### src/rtl/draw_ball_pixel.sv
// Overlays a filled circular ball onto a VGA timing/RGB stream.
// The ball centre is sampled once per frame at the start of vertical blanking; all outputs have 2-cycle latency.
module draw_ball_pixel #(
  parameter int unsigned RADIUS     = 8,
  parameter logic [11:0] BALL_COLOR = 12'hFFF,
  parameter int unsigned X_INIT     = 512,
  parameter int unsigned Y_INIT     = 30
) (
  input  logic        pclk,
  input  logic        reset,
  input  logic [11:0] x_pos,
  input  logic [11:0] y_pos,
  input  logic [10:0] hcount_in,
  input  logic [10:0] vcount_in,
  input  logic        hsync_in,
  input  logic        vsync_in,
  input  logic        hblnk_in,
  input  logic        vblnk_in,
  input  logic [11:0] rgb_in,
  output logic [10:0] hcount_out,
  output logic [10:0] vcount_out,
  output logic        hsync_out,
  output logic        vsync_out,
  output logic        hblnk_out,
  output logic        vblnk_out,
  output logic [11:0] rgb_out
);

  localparam int unsigned POS_W  = 12;
  localparam int unsigned CNT_W  = 11;
  localparam int unsigned DIFF_W = 13;
  localparam int unsigned SQ_W   = 26;
  localparam int unsigned SUM_W  = 27;
  localparam int unsigned R_SQ   = RADIUS * RADIUS;

  typedef enum logic {
    ST_ACTIVE = 1'b0,
    ST_BLANK  = 1'b1
  } state_t;

  state_t             r_state;
  logic               r_vblnk_d;
  logic [POS_W-1:0]   r_x_lat;
  logic [POS_W-1:0]   r_y_lat;

  logic [SQ_W-1:0]    r_sq_x;
  logic [SQ_W-1:0]    r_sq_y;
  logic [CNT_W-1:0]   r_hcount_s1;
  logic [CNT_W-1:0]   r_vcount_s1;
  logic               r_hsync_s1;
  logic               r_vsync_s1;
  logic               r_hblnk_s1;
  logic               r_vblnk_s1;
  logic [11:0]        r_rgb_s1;

  logic signed [DIFF_W-1:0] w_dx;
  logic signed [DIFF_W-1:0] w_dy;
  logic signed [SQ_W-1:0]   w_dx_ext;
  logic signed [SQ_W-1:0]   w_dy_ext;
  logic signed [SQ_W-1:0]   w_sq_x;
  logic signed [SQ_W-1:0]   w_sq_y;
  logic [SUM_W-1:0]         w_sum;
  logic                     w_hit;

  // Frame latch: centre captured only on the rising edge of vertical blank
  always_ff @(posedge pclk or negedge reset) begin
    if (!reset) begin
      r_state   <= ST_ACTIVE;
      r_vblnk_d <= 1'b0;
      r_x_lat   <= POS_W'(X_INIT);
      r_y_lat   <= POS_W'(Y_INIT);
    end else begin
      r_vblnk_d <= vblnk_in;
      case (r_state)
        ST_ACTIVE: begin
          if (vblnk_in && !r_vblnk_d) begin
            r_x_lat <= x_pos;
            r_y_lat <= y_pos;
            r_state <= ST_BLANK;
          end
        end
        ST_BLANK: begin
          if (!vblnk_in) begin
            r_state <= ST_ACTIVE;
          end
        end
      endcase
    end
  end

  // Signed distances keep off-screen centres from wrapping onto the visible area
  assign w_dx     = $signed({2'b00, hcount_in}) - $signed({1'b0, r_x_lat});
  assign w_dy     = $signed({2'b00, vcount_in}) - $signed({1'b0, r_y_lat});
  assign w_dx_ext = SQ_W'(w_dx);
  assign w_dy_ext = SQ_W'(w_dy);
  assign w_sq_x   = w_dx_ext * w_dx_ext;
  assign w_sq_y   = w_dy_ext * w_dy_ext;

  // Stage 1: squared distances plus aligned timing/colour
  always_ff @(posedge pclk or negedge reset) begin
    if (!reset) begin
      r_sq_x      <= '0;
      r_sq_y      <= '0;
      r_hcount_s1 <= '0;
      r_vcount_s1 <= '0;
      r_hsync_s1  <= 1'b0;
      r_vsync_s1  <= 1'b0;
      r_hblnk_s1  <= 1'b0;
      r_vblnk_s1  <= 1'b0;
      r_rgb_s1    <= '0;
    end else begin
      r_sq_x      <= SQ_W'($unsigned(w_sq_x));
      r_sq_y      <= SQ_W'($unsigned(w_sq_y));
      r_hcount_s1 <= hcount_in;
      r_vcount_s1 <= vcount_in;
      r_hsync_s1  <= hsync_in;
      r_vsync_s1  <= vsync_in;
      r_hblnk_s1  <= hblnk_in;
      r_vblnk_s1  <= vblnk_in;
      r_rgb_s1    <= rgb_in;
    end
  end

  assign w_sum = {1'b0, r_sq_x} + {1'b0, r_sq_y};
  assign w_hit = (w_sum <= SUM_W'(R_SQ));

  // Stage 2: composite, never painting over blanking
  always_ff @(posedge pclk or negedge reset) begin
    if (!reset) begin
      hcount_out <= '0;
      vcount_out <= '0;
      hsync_out  <= 1'b0;
      vsync_out  <= 1'b0;
      hblnk_out  <= 1'b0;
      vblnk_out  <= 1'b0;
      rgb_out    <= '0;
    end else begin
      hcount_out <= r_hcount_s1;
      vcount_out <= r_vcount_s1;
      hsync_out  <= r_hsync_s1;
      vsync_out  <= r_vsync_s1;
      hblnk_out  <= r_hblnk_s1;
      vblnk_out  <= r_vblnk_s1;
      rgb_out    <= (w_hit && !r_hblnk_s1 && !r_vblnk_s1) ? BALL_COLOR : r_rgb_s1;
    end
  end

endmodule

### config.mk
export PLATFORM = asap7
export DESIGN_NAME = draw_ball_pixel
export DESIGN_NICKNAME = d
export VERILOG_FILES = /design/src/rtl/draw_ball_pixel.sv
export SDC_FILE = /design/constraint.sdc
export NUM_CORES = 1
export LEC_CHECK = 0
export CORE_ASPECT_RATIO = 1.75
export CORE_UTILIZATION = 45
export CORNER = BC
export CTS_CLUSTER_DIAMETER = 25
export DETAILED_ROUTE_END_ITERATION = 7
export DONT_BUFFER_PORTS = 1
export HOLD_SLACK_MARGIN = 2.0
export SYNTH_ARGS = -nofsm -noshare
export SYNTH_HDL_FRONTEND = slang
export SYNTH_SLANG_ARGS = --single-unit
### constraint.sdc
# times in ps, capacitances in fF
create_clock -name pclk -period 2650 [get_ports pclk]
set_input_delay 265 -clock pclk [delete_from_list [all_inputs] [get_ports pclk]]
set_output_delay 265 -clock pclk [all_outputs]
set_load 1 [all_outputs]
==> flow_summary.json, run 1 <==
{
  "dp_hpwl_mm": 4.213,
  "die_h_um": 33.98,
  "cts_inserted_buffers": 17,
  "cp.required_ps": 2693,
  "worstMarginPinSlew_ps": 241.7,
  "worstHoldStart": "r_hcount_s1[6]",
  "fmax_mhz": 967.2,
  "via_count": 16450,
  "start_util_pct": 45.36,
  "ys_ff_latch": 149,
  "rrSetupSlack_ps": 1744,
  "r2r_cells": 31,
  "grt_max_degree": 150,
  "wl_per_cell_um": 2.125,
  "outcome": "complete, no violations",
  "maxCapViolations": 0,
  "hold_violations": 0,
  "tritoncts": "done",
  "final-seq-area_sq_um": 56.48,
  "synth.distinct_cells": 49,
  "critPathArrivalTime_ps": 1076,
  "path_class": "in2reg",
  "async_reset_ff_share_pct": 100.0,
  "crit_path_start_kind": "input port",
  "grt_util_all_layers_pct": 9.173,
  "holdPathStages": 1,
  "grt_pass1_vias": 16330,
  "holdWs_ps": 28.02,
  "drc": 0,
  "end_kind": "flop",
  "ys.flop_type": "DFFASRHQNx1",
  "ant_nets": 0,
  "post-route-util_pct": 48.33,
  "finalCritPeriodShare_pct": 39.01,
  "die_w_um": 20.28,
  "diodes": 0,
  "cts_resized": 0,
  "finalSetupTns_ps": 0,
  "cts_root_buffer": "BUFx8",
  "coreArea_sq_um": 579.8,
  "firstDrtPassIters": 4,
  "multi_input_area_sq_um": 181.6,
  "setup_violations": 0,
  "crit_path_max_fanout": 28,
  "holdBufCountCts": 0,
  "slew-limit-headroom_pct": 24.48,
  "grt_setup_unrepaired": "no",
  "syn_area_sq_um": 263.0,
  "yosys_warnings": 1,
  "htree_num_levels": 4,
  "fin_cells": 2401,
  "initialDrtViolationCount": 309,
  "final_max_slew_viol_count": 0,
  "r2r_start": "r_y_lat[2]",
  "crit_path_top_delay_cell": "FAx1",
  "grt_pass1_wl_mm": 8.095,
  "min_period_ps": 1034,
  "syn_inst": 2062,
  "port_buffers": 0,
  "io_pins": 102,
  "holdPathEnd": "hcount_out[6]",
  "placementRows": 118,
  "max_stage_delay_ps": 63,
  "drive_gt1_share_pct": 34.36,
  "dp_cells": 2368,
  "cts_setup_buffers": 0,
  "worstReg2RegEnd": "r_sq_y[20]",
  "final.setup_skew_ps": 9.457,
  "fill_cells": 3026,
  "dieArea_sq_um": 689.0,
  "seq_area_frac_synth_pct": 21.48,
  "overflow": 0,
  "nNetsFinal": 2422,
  "path_common_cell": "FAx1",
  "clock-sinks": 149,
  "min_path_type": "reg2reg",
  "clock_latency_ps": 64,
  "postSynthAreaPerCell_sq_um": 0.1276,
  "cts_buffer_depth": 2,
  "wl_mm": 5.101,
  "viasPerCell": 6.852,
  "syn2layout_area_growth_pct": 6.541,
  "gp_congestion": 0.5591,
  "path_clk_slew_ps": 12
}
cells in the final DEF (no fill, tap or decap), drive strengths merged, types with 3 or more instances in the layout:
cell type / Yosys / routed
OR5: 6 / 6
OA211: 27 / 27
BUF: 82 / 22
AND3: 39 / 39
AO22: 12 / 12
AO221: 7 / 7
AO211: 4 / 4
OA21: 57 / 57
AO32: 43 / 43
NOR2: 73 / 73
AND2: 161 / 161
OA31: 6 / 6
NOR3: 3 / 3
AO31: 3 / 3
FA: 206 / 206
OR2: 46 / 46
XNOR2: 209 / 209
INV: 426 / 431
AOI21: 19 / 19
OA22: 8 / 8
AND4: 12 / 12
MAJ: 96 / 96
OAI22: 3 / 3
NAND2: 82 / 82
NAND3: 3 / 3
OR3: 35 / 35
OA221: 4 / 4
AO21: 120 / 120
DFFASRHQN: 149 / 149
OR4: 12 / 12
OAI21: 20 / 20
XOR2: 81 / 81
AND5: 3 / 3
CKINVDC: 0 / 10
TIEHI: 1 / 149
through the flow:
| step | area, sq um | worst slack [ps] |
|---|---|---|
| finish | 280.2 | 1616 |
| global route | 280.2 | 1595 |
| CTS | 279.8 | 1621 |
| detailed placement | 270.5 | 1561 |
| global placement | 270.5 | 1562 |
| floorplan | 269.5 | 1603 |
state kept, by name, summed over array words and instances, names as in the netlist, 11 cells and up:
| signal | cells |
|---|---|
| r_x_lat | 12 |
| r_sq_x | 24 |
| r_rgb_s1 | 12 |
| r_vcount_s1 | 11 |
| r_sq_y | 24 |
| vcount_out | 11 |
| r_y_lat | 12 |
| r_hcount_s1 | 11 |
| rgb_out | 12 |
| hcount_out | 11 |
critical path: cells and delay by family:
family,cells,cell delay [ps]
AOI/OAI and AO/OA,7,160
xor gates and xnor gates,2,52
adders and majority gates,7,247
buffers and inverters,5,93
and+or+nand+nor,10,247
cell type report:
type                            instances  area share [%]
Multi-Input combinational cell       1403           64.80
Clock inverter                         15           1.400
Sequential cell                       149           20.16
Inverter                              426           6.670
Clock buffer                           17           1.894
Tap cell                              236           2.456
Timing Repair Buffer                    5          0.2810
Tie cell                              150           2.341
synthesized netlist by cell type (all sizes together), types with 57 or more instances:
cell,number,area (sq um)
INV,426,18.69
AND2,161,14.14
DFFASRHQN,149,56.48
NOR2,73,6.386
FA,206,42.05
OA21,57,5.817
XOR2,81,12.99
BUF,82,6.167
MAJ,96,12.60
NAND2,82,7.173
AO21,120,10.51
XNOR2,209,33.59
routing by layer:
metal | wire [um] | up-vias | global-route usage (%)
M3 | 3232 | 561 | 23.87
M4 | 203 | 130 | 1.249
M2 | 1480 | 9699 | 15.76
M7 | 0 | - | 0
M5 | 184 | 0 | 2.666
M1 | - | 6062 | -
M6 | 0 | 0 | 0
kinds of logic after synthesis:
group	Yosys count	synth area share [%]
buffers and inverters	508	9.452
AND/OR/NAND/NOR	475	16.24
AO/OA/AOI/OAI	336	14.31
adder cells (fa/ha/maj)	302	20.78
XOR/XNOR	290	17.71
flip-flops	149	21.48
other	2	0.03326
worst max-delay path by stage:
stage                       to  depth (start not counted)    startpoint  slack [ps]
CTS                 r_sq_y[20]                         31  vcount_in[2]        1621
floorplan           r_sq_y[20]                         33  vcount_in[2]        1603
finish              r_sq_y[20]                         31  vcount_in[2]        1616
global placement    r_sq_y[20]                         31  vcount_in[2]        1562
detailed placement  r_sq_y[20]                         31  vcount_in[2]        1561
global route        r_sq_y[20]                         31  vcount_in[2]        1595
Power of run 1 is not shown: default switching activity piles up to over one toggle a cycle in this logic, so the estimate is an artifact.
==> run 2: changes to the inputs <==
clock period = 840 ps   (was 2650 ps; I/O delays follow)
==> run 2 against run 1 <==
Utilization grew 1.2 points. Via count is 1.9% higher. Critical path depth is the same. Design area increased by 2.4%. Register-to-register slack lost 1700 ps.
==> flow_summary.json, run 2 (synthesized netlist as in run 1, its figures left out) <==
{
  "fin_cells": 2476,
  "crit_family": "adder cells",
  "post-route-util_pct": 49.48,
  "via_count": 16770,
  "die_w_um": 20.28,
  "m2_usage_pct": 16.41,
  "viasPerCell": 6.771,
  "ant_nets": 0,
  "htree_num_levels": 4,
  "cp.required_ps": 886,
  "critPathArrivalTime_ps": 865,
  "path_class": "reg2reg",
  "path_common_cell": "FAx1",
  "max_stage_delay_ps": 56,
  "clock_latency_ps": 67,
  "tritoncts": "done",
  "min_path_type": "in2reg",
  "final_max_slew_viol_count": 0,
  "setup_violations": 0,
  "io_pins": 102,
  "holdPathEnd": "r_hblnk_s1",
  "use_m3_pct": 25.07,
  "nNetsFinal": 2497,
  "reg_top3": "r_sq_x x24, r_sq_y x24",
  "final_common_cell": "INVx1",
  "final-seq-area_sq_um": 56.48,
  "grt_pass1_vias": 16820,
  "final_cell_mix": "INVx1, FAx1, XNOR2x2, AND2x2",
  "dp_cells": 2398,
  "clock-sinks": 149,
  "finalCritPeriodShare_pct": 97.52,
  "syn2layout_area_growth_pct": 9.080,
  "drc": 0,
  "fill_cells": 3056,
  "grt_pass1_wl_mm": 8.442,
  "cts_inserted_buffers": 17,
  "grt.busiest_layer": "M3",
  "slew-limit-headroom_pct": 16.31,
  "crit_path_start_kind": "flop",
  "start_util_pct": 45.36,
  "diodes": 0,
  "firstDrtPassIters": 4,
  "rrSetupSlack_ps": 21,
  "end_kind": "flop",
  "outcome": "complete, no violations",
  "holdPathStages": 0,
  "overflow": 0,
  "grtUsagem4_pct": 1.283,
  "worstHoldStart": "hblnk_in",
  "r2r_cells": 31,
  "worst-path-buf-inv": 5,
  "gp_congestion": 0.5713,
  "die_h_um": 33.98,
  "drive_gt1_share_pct": 36.61,
  "fmax_mhz": 1221,
  "path_clk_slew_ps": 12,
  "dp_hpwl_mm": 4.414,
  "worstReg2RegEnd": "r_sq_y[20]",
  "r2r_start": "r_y_lat[2]",
  "multi_input_area_sq_um": 181.7,
  "min_period_ps": 819.2,
  "grt_setup_unrepaired": "yes",
  "crit_path_top_delay_cell": "DFFASRHQNx1",
  "hold_violations": 0,
  "maxCapViolations": 0,
  "dieArea_sq_um": 689.0,
  "placementRows": 118,
  "port_buffers": 0,
  "worstMarginPinSlew_ps": 267.8,
  "wl_mm": 5.342,
  "grt_max_degree": 131,
  "coreArea_sq_um": 579.8,
  "cts_buffer_depth": 2,
  "wl_per_cell_um": 2.158,
  "grt_util_all_layers_pct": 9.608,
  "cts_root_buffer": "BUFx8",
  "crit_path_max_fanout": 12,
  "final.setup_skew_ps": 11.53,
  "initialDrtViolationCount": 322
}
run 2: cell types whose count changed in the layout (fill, tap and decap cells not counted), sizes merged:
cell     previous run  this run
BUF                22        97
INV               431       429
CKINVDC            10        12
run 2: layout make-up:
cell class                 count  area share, %
clock buffer                  17          1.850
clock inverter                15          1.509
inverter                     426          6.525
multi-input combinational   1403          63.34
sequential                   149          19.69
tap                          236          2.399
tie                          150          2.287
timing repair buffer          80          2.404
run 2: worst reg2reg max path, delay by kind of cell, from the launching register on:
kind | cells | stage delay [ps]
buffers and inverters | 5 | 68
xor gates and xnor gates | 2 | 51
and+or+nand+nor | 10 | 218
DFF | 1 | 56
AOI/OAI and AO/OA | 7 | 180
adders and majority gates | 7 | 228
run 2: worst max-delay path by stage:
stage                       endpoint  slack (ps)  depth (start not counted)         start
final                     r_sq_y[20]          21                         31    r_y_lat[2]
after global routing      r_sq_y[20]          -2                         31    r_y_lat[3]
after CTS                 r_sq_y[20]           1                         31    r_y_lat[2]
after detailed placement  r_sq_y[20]          -2                         31  vcount_in[2]
after global placement    r_sq_y[23]        -0.1                         26  vcount_in[2]
after floorplan           r_sq_y[20]        -0.7                         33  vcount_in[2]
run 2: routing by layer:
layer	wire length [um]	up-vias
M7	0	-
M6	0	0
M5	201	0
M4	185	138
M3	3410	567
M2	1545	9849
M1	-	6212
run 2: metrics by stage:
stage	setup TNS (ps)	hold slack, ps	setup slack [ps]	area [sq um]
detailed placement	-2.658	31.09	-1.811	273.4
global route	-1.673	5.007	-1.673	286.9
global placement	-0.09670	30.87	-0.09670	273.4
floorplan	-0.7311	30.83	-0.7311	269.9
finish	0	10.36	20.83	286.9
CTS	0	2.929	1.018	286.0
run 2: timing repair:
action,4_1_cts,5_1_grt
setup buffers,2,4
pin swaps,3,2
hold endpoints to repair,57,14
hold buffers,38,1
resized for setup,0,1
setup endpoints to repair,3,11
Power of run 2 is left out for the same reason.
==> run 3: changes to the inputs <==
ABC_AREA = 1   (was not set)
==> run 3 against run 2 <==
Global-route usage is 0.21 points lower. Design area is 0.53% higher. Hold slack worse by 0.19 ps. First-iteration DRC count is 17% higher. Register-to-register slack better by 28 ps. Area after synthesis is 0.69% higher. Critical endpoint is now r_sq_y[23].
==> flow_summary.json, run 3 <==
{
  "min_period_ps": 791.1,
  "cts_root_buffer": "BUFx8",
  "coreArea_sq_um": 583.2,
  "path_class": "reg2reg",
  "postSynthAreaPerCell_sq_um": 0.1211,
  "worstMarginPinSlew_ps": 226.9,
  "holdPathEnd": "r_hblnk_s1",
  "worstHoldStart": "hblnk_in",
  "drive_gt1_share_pct": 25.32,
  "cts_inserted_buffers": 17,
  "critPathArrivalTime_ps": 836,
  "gp_congestion": 0.5650,
  "maxCapViolations": 0,
  "diodes": 0,
  "reg_top3": "r_sq_x x24, r_sq_y x24",
  "slew-limit-headroom_pct": 29.09,
  "final.setup_skew_ps": 11.96,
  "outcome": "complete, no violations",
  "syn_inst": 2186,
  "synth_top_area_share_pct": 21.33,
  "placementRows": 118,
  "crit_path_max_fanout": 13,
  "tritoncts": "done",
  "nNetsFinal": 2631,
  "netlist_top_cells_count": "INVx1, XOR2x2, FAx1",
  "crit_path_start_kind": "flop",
  "clock_latency_ps": 67,
  "final_cell_mix": "INVx1, XOR2x2, FAx1, NOR2x1, AND2x2",
  "grt_util_all_layers_pct": 9.397,
  "finalSetupTns_ps": 0,
  "die_h_um": 34.09,
  "via_count": 16410,
  "grt_max_degree": 120,
  "fmax_mhz": 1264,
  "holdBufCountCts": 38,
  "async_reset_ff_share_pct": 100.0,
  "overflow": 0,
  "ys.flop_type": "DFFASRHQNx1",
  "cts_resized": 0,
  "max_stage_delay_ps": 60,
  "syn2layout_area_growth_pct": 8.902,
  "hold_violations": 0,
  "cts_setup_buffers": 0,
  "seq_area_frac_synth_pct": 21.33,
  "r2r_start": "r_y_lat[6]",
  "ys_ff_latch": 149,
  "ant_nets": 0,
  "wl_mm": 5.120,
  "dieArea_sq_um": 693.4,
  "crit_path_top_delay_cell": "FAx1",
  "holdPathStages": 0,
  "yosysMostFrequentCell": "INVx1",
  "path_clk_slew_ps": 13,
  "dp_hpwl_mm": 4.409,
  "firstDrtPassIters": 4,
  "cts_buffer_depth": 2,
  "cp.required_ps": 885,
  "grt_setup_unrepaired": "no",
  "fill_cells": 3171,
  "io_pins": 102,
  "start_util_pct": 45.41,
  "r2r_cells": 26,
  "wl_per_cell_um": 1.962,
  "clock-sinks": 149,
  "initialDrtViolationCount": 377,
  "setup_violations": 0,
  "synth_area_leaders": "DFFASRHQNx1, FAx1, XOR2x2",
  "grt_pass1_wl_mm": 8.297,
  "syn_area_sq_um": 264.8,
  "yosys_warnings": 1,
  "htree_num_levels": 4,
  "worstReg2RegEnd": "r_sq_y[23]",
  "min_path_type": "in2reg",
  "rrSetupSlack_ps": 49,
  "synth_top_area_cell": "DFFASRHQNx1",
  "final_max_slew_viol_count": 0,
  "port_buffers": 0,
  "final_common_cell": "INVx1",
  "synth.distinct_cells": 45,
  "grt_pass1_vias": 16870,
  "end_kind": "flop",
  "finalCritPeriodShare_pct": 94.18,
  "drc": 0,
  "viasPerCell": 6.285,
  "die_w_um": 20.34
}
## run 3: changes by cell type in the layout (fill, tap and decap cells not counted), sizes merged, moves of 27 or more
cell   change
XNOR2    -155
XOR2     +145
INV      +133
NOR2     +118
MAJ       -84
AOI21     +59
NAND2     +57
OAI21     +46
OR2       -36
OR3       -33
BUF       -27
## run 3: worst max-delay path by stage
stage / end / from / depth (start not counted)
4_1_cts: r_sq_y[25] / r_y_lat[6] / 26
5_1_grt: r_sq_y[23] / r_y_lat[5] / 26
6_report: r_sq_y[23] / r_y_lat[6] / 26
3_5_place_dp: r_sq_y[25] / vcount_in[6] / 26
3_3_place_gp: r_sq_y[23] / vcount_in[6] / 26
2_1_floorplan: r_sq_y[23] / vcount_in[6] / 30
## run 3: metrics by stage
step / std cells / setup WS, ps / hold WS (ps) / utilization [%] / instance area (sq um)
floorplan: 2334 / 54.03 / 30.83 / - / 271.3
global placement: 2539 / 33.99 / 30.84 / 47.36 / 276.2
detailed placement: 2539 / 26.81 / 31.10 / 47.36 / 276.2
CTS: 2609 / 44.37 / 2.301 / 49.40 / 288.1
global route: 2610 / 17.41 / 6.591 / 49.45 / 288.4
finish: 2610 / 48.88 / 10.18 / 49.45 / 288.4
## run 3: metal layers
layer | global-route usage [%] | wire (um)
M2 | 15.94 | 1453
M3 | 24.80 | 3283
M4 | 1.400 | 210
M5 | 2.434 | 172
M6 | 0 | 0
M7 | 0 | 0
## run 3: critical path: cells and delay by family, from the launching register on
kind            cells  cell delay, ps
flops               1              49
compound gates      4              58
fa+ha+maj           5             265
xor+xnor            4             120
simple gates        8             173
buf+inv             5              99
## run 3: layout make-up
cell class	count	area, sq um	share of cell area [%]
inverter	556	24.44	8.473
tap	236	6.882	2.386
multi-input combinational	1434	180.3	62.51
tie	150	6.561	2.275
clock buffer	17	5.307	1.840
clock inverter	15	3.791	1.314
sequential	149	56.48	19.58
timing repair buffer	53	4.666	1.618
## run 3: cell families after synthesis
kind of cell	share of synthesized area, %
buffers and inverters	10.56
AND/OR/NAND/NOR	19.71
AO/OA/AOI/OAI	14.90
XOR/XNOR	16.99
adder cells (fa/ha/maj)	16.47
flip-flops	21.33
other	0.03303
Power of run 3 is left out for the same reason.
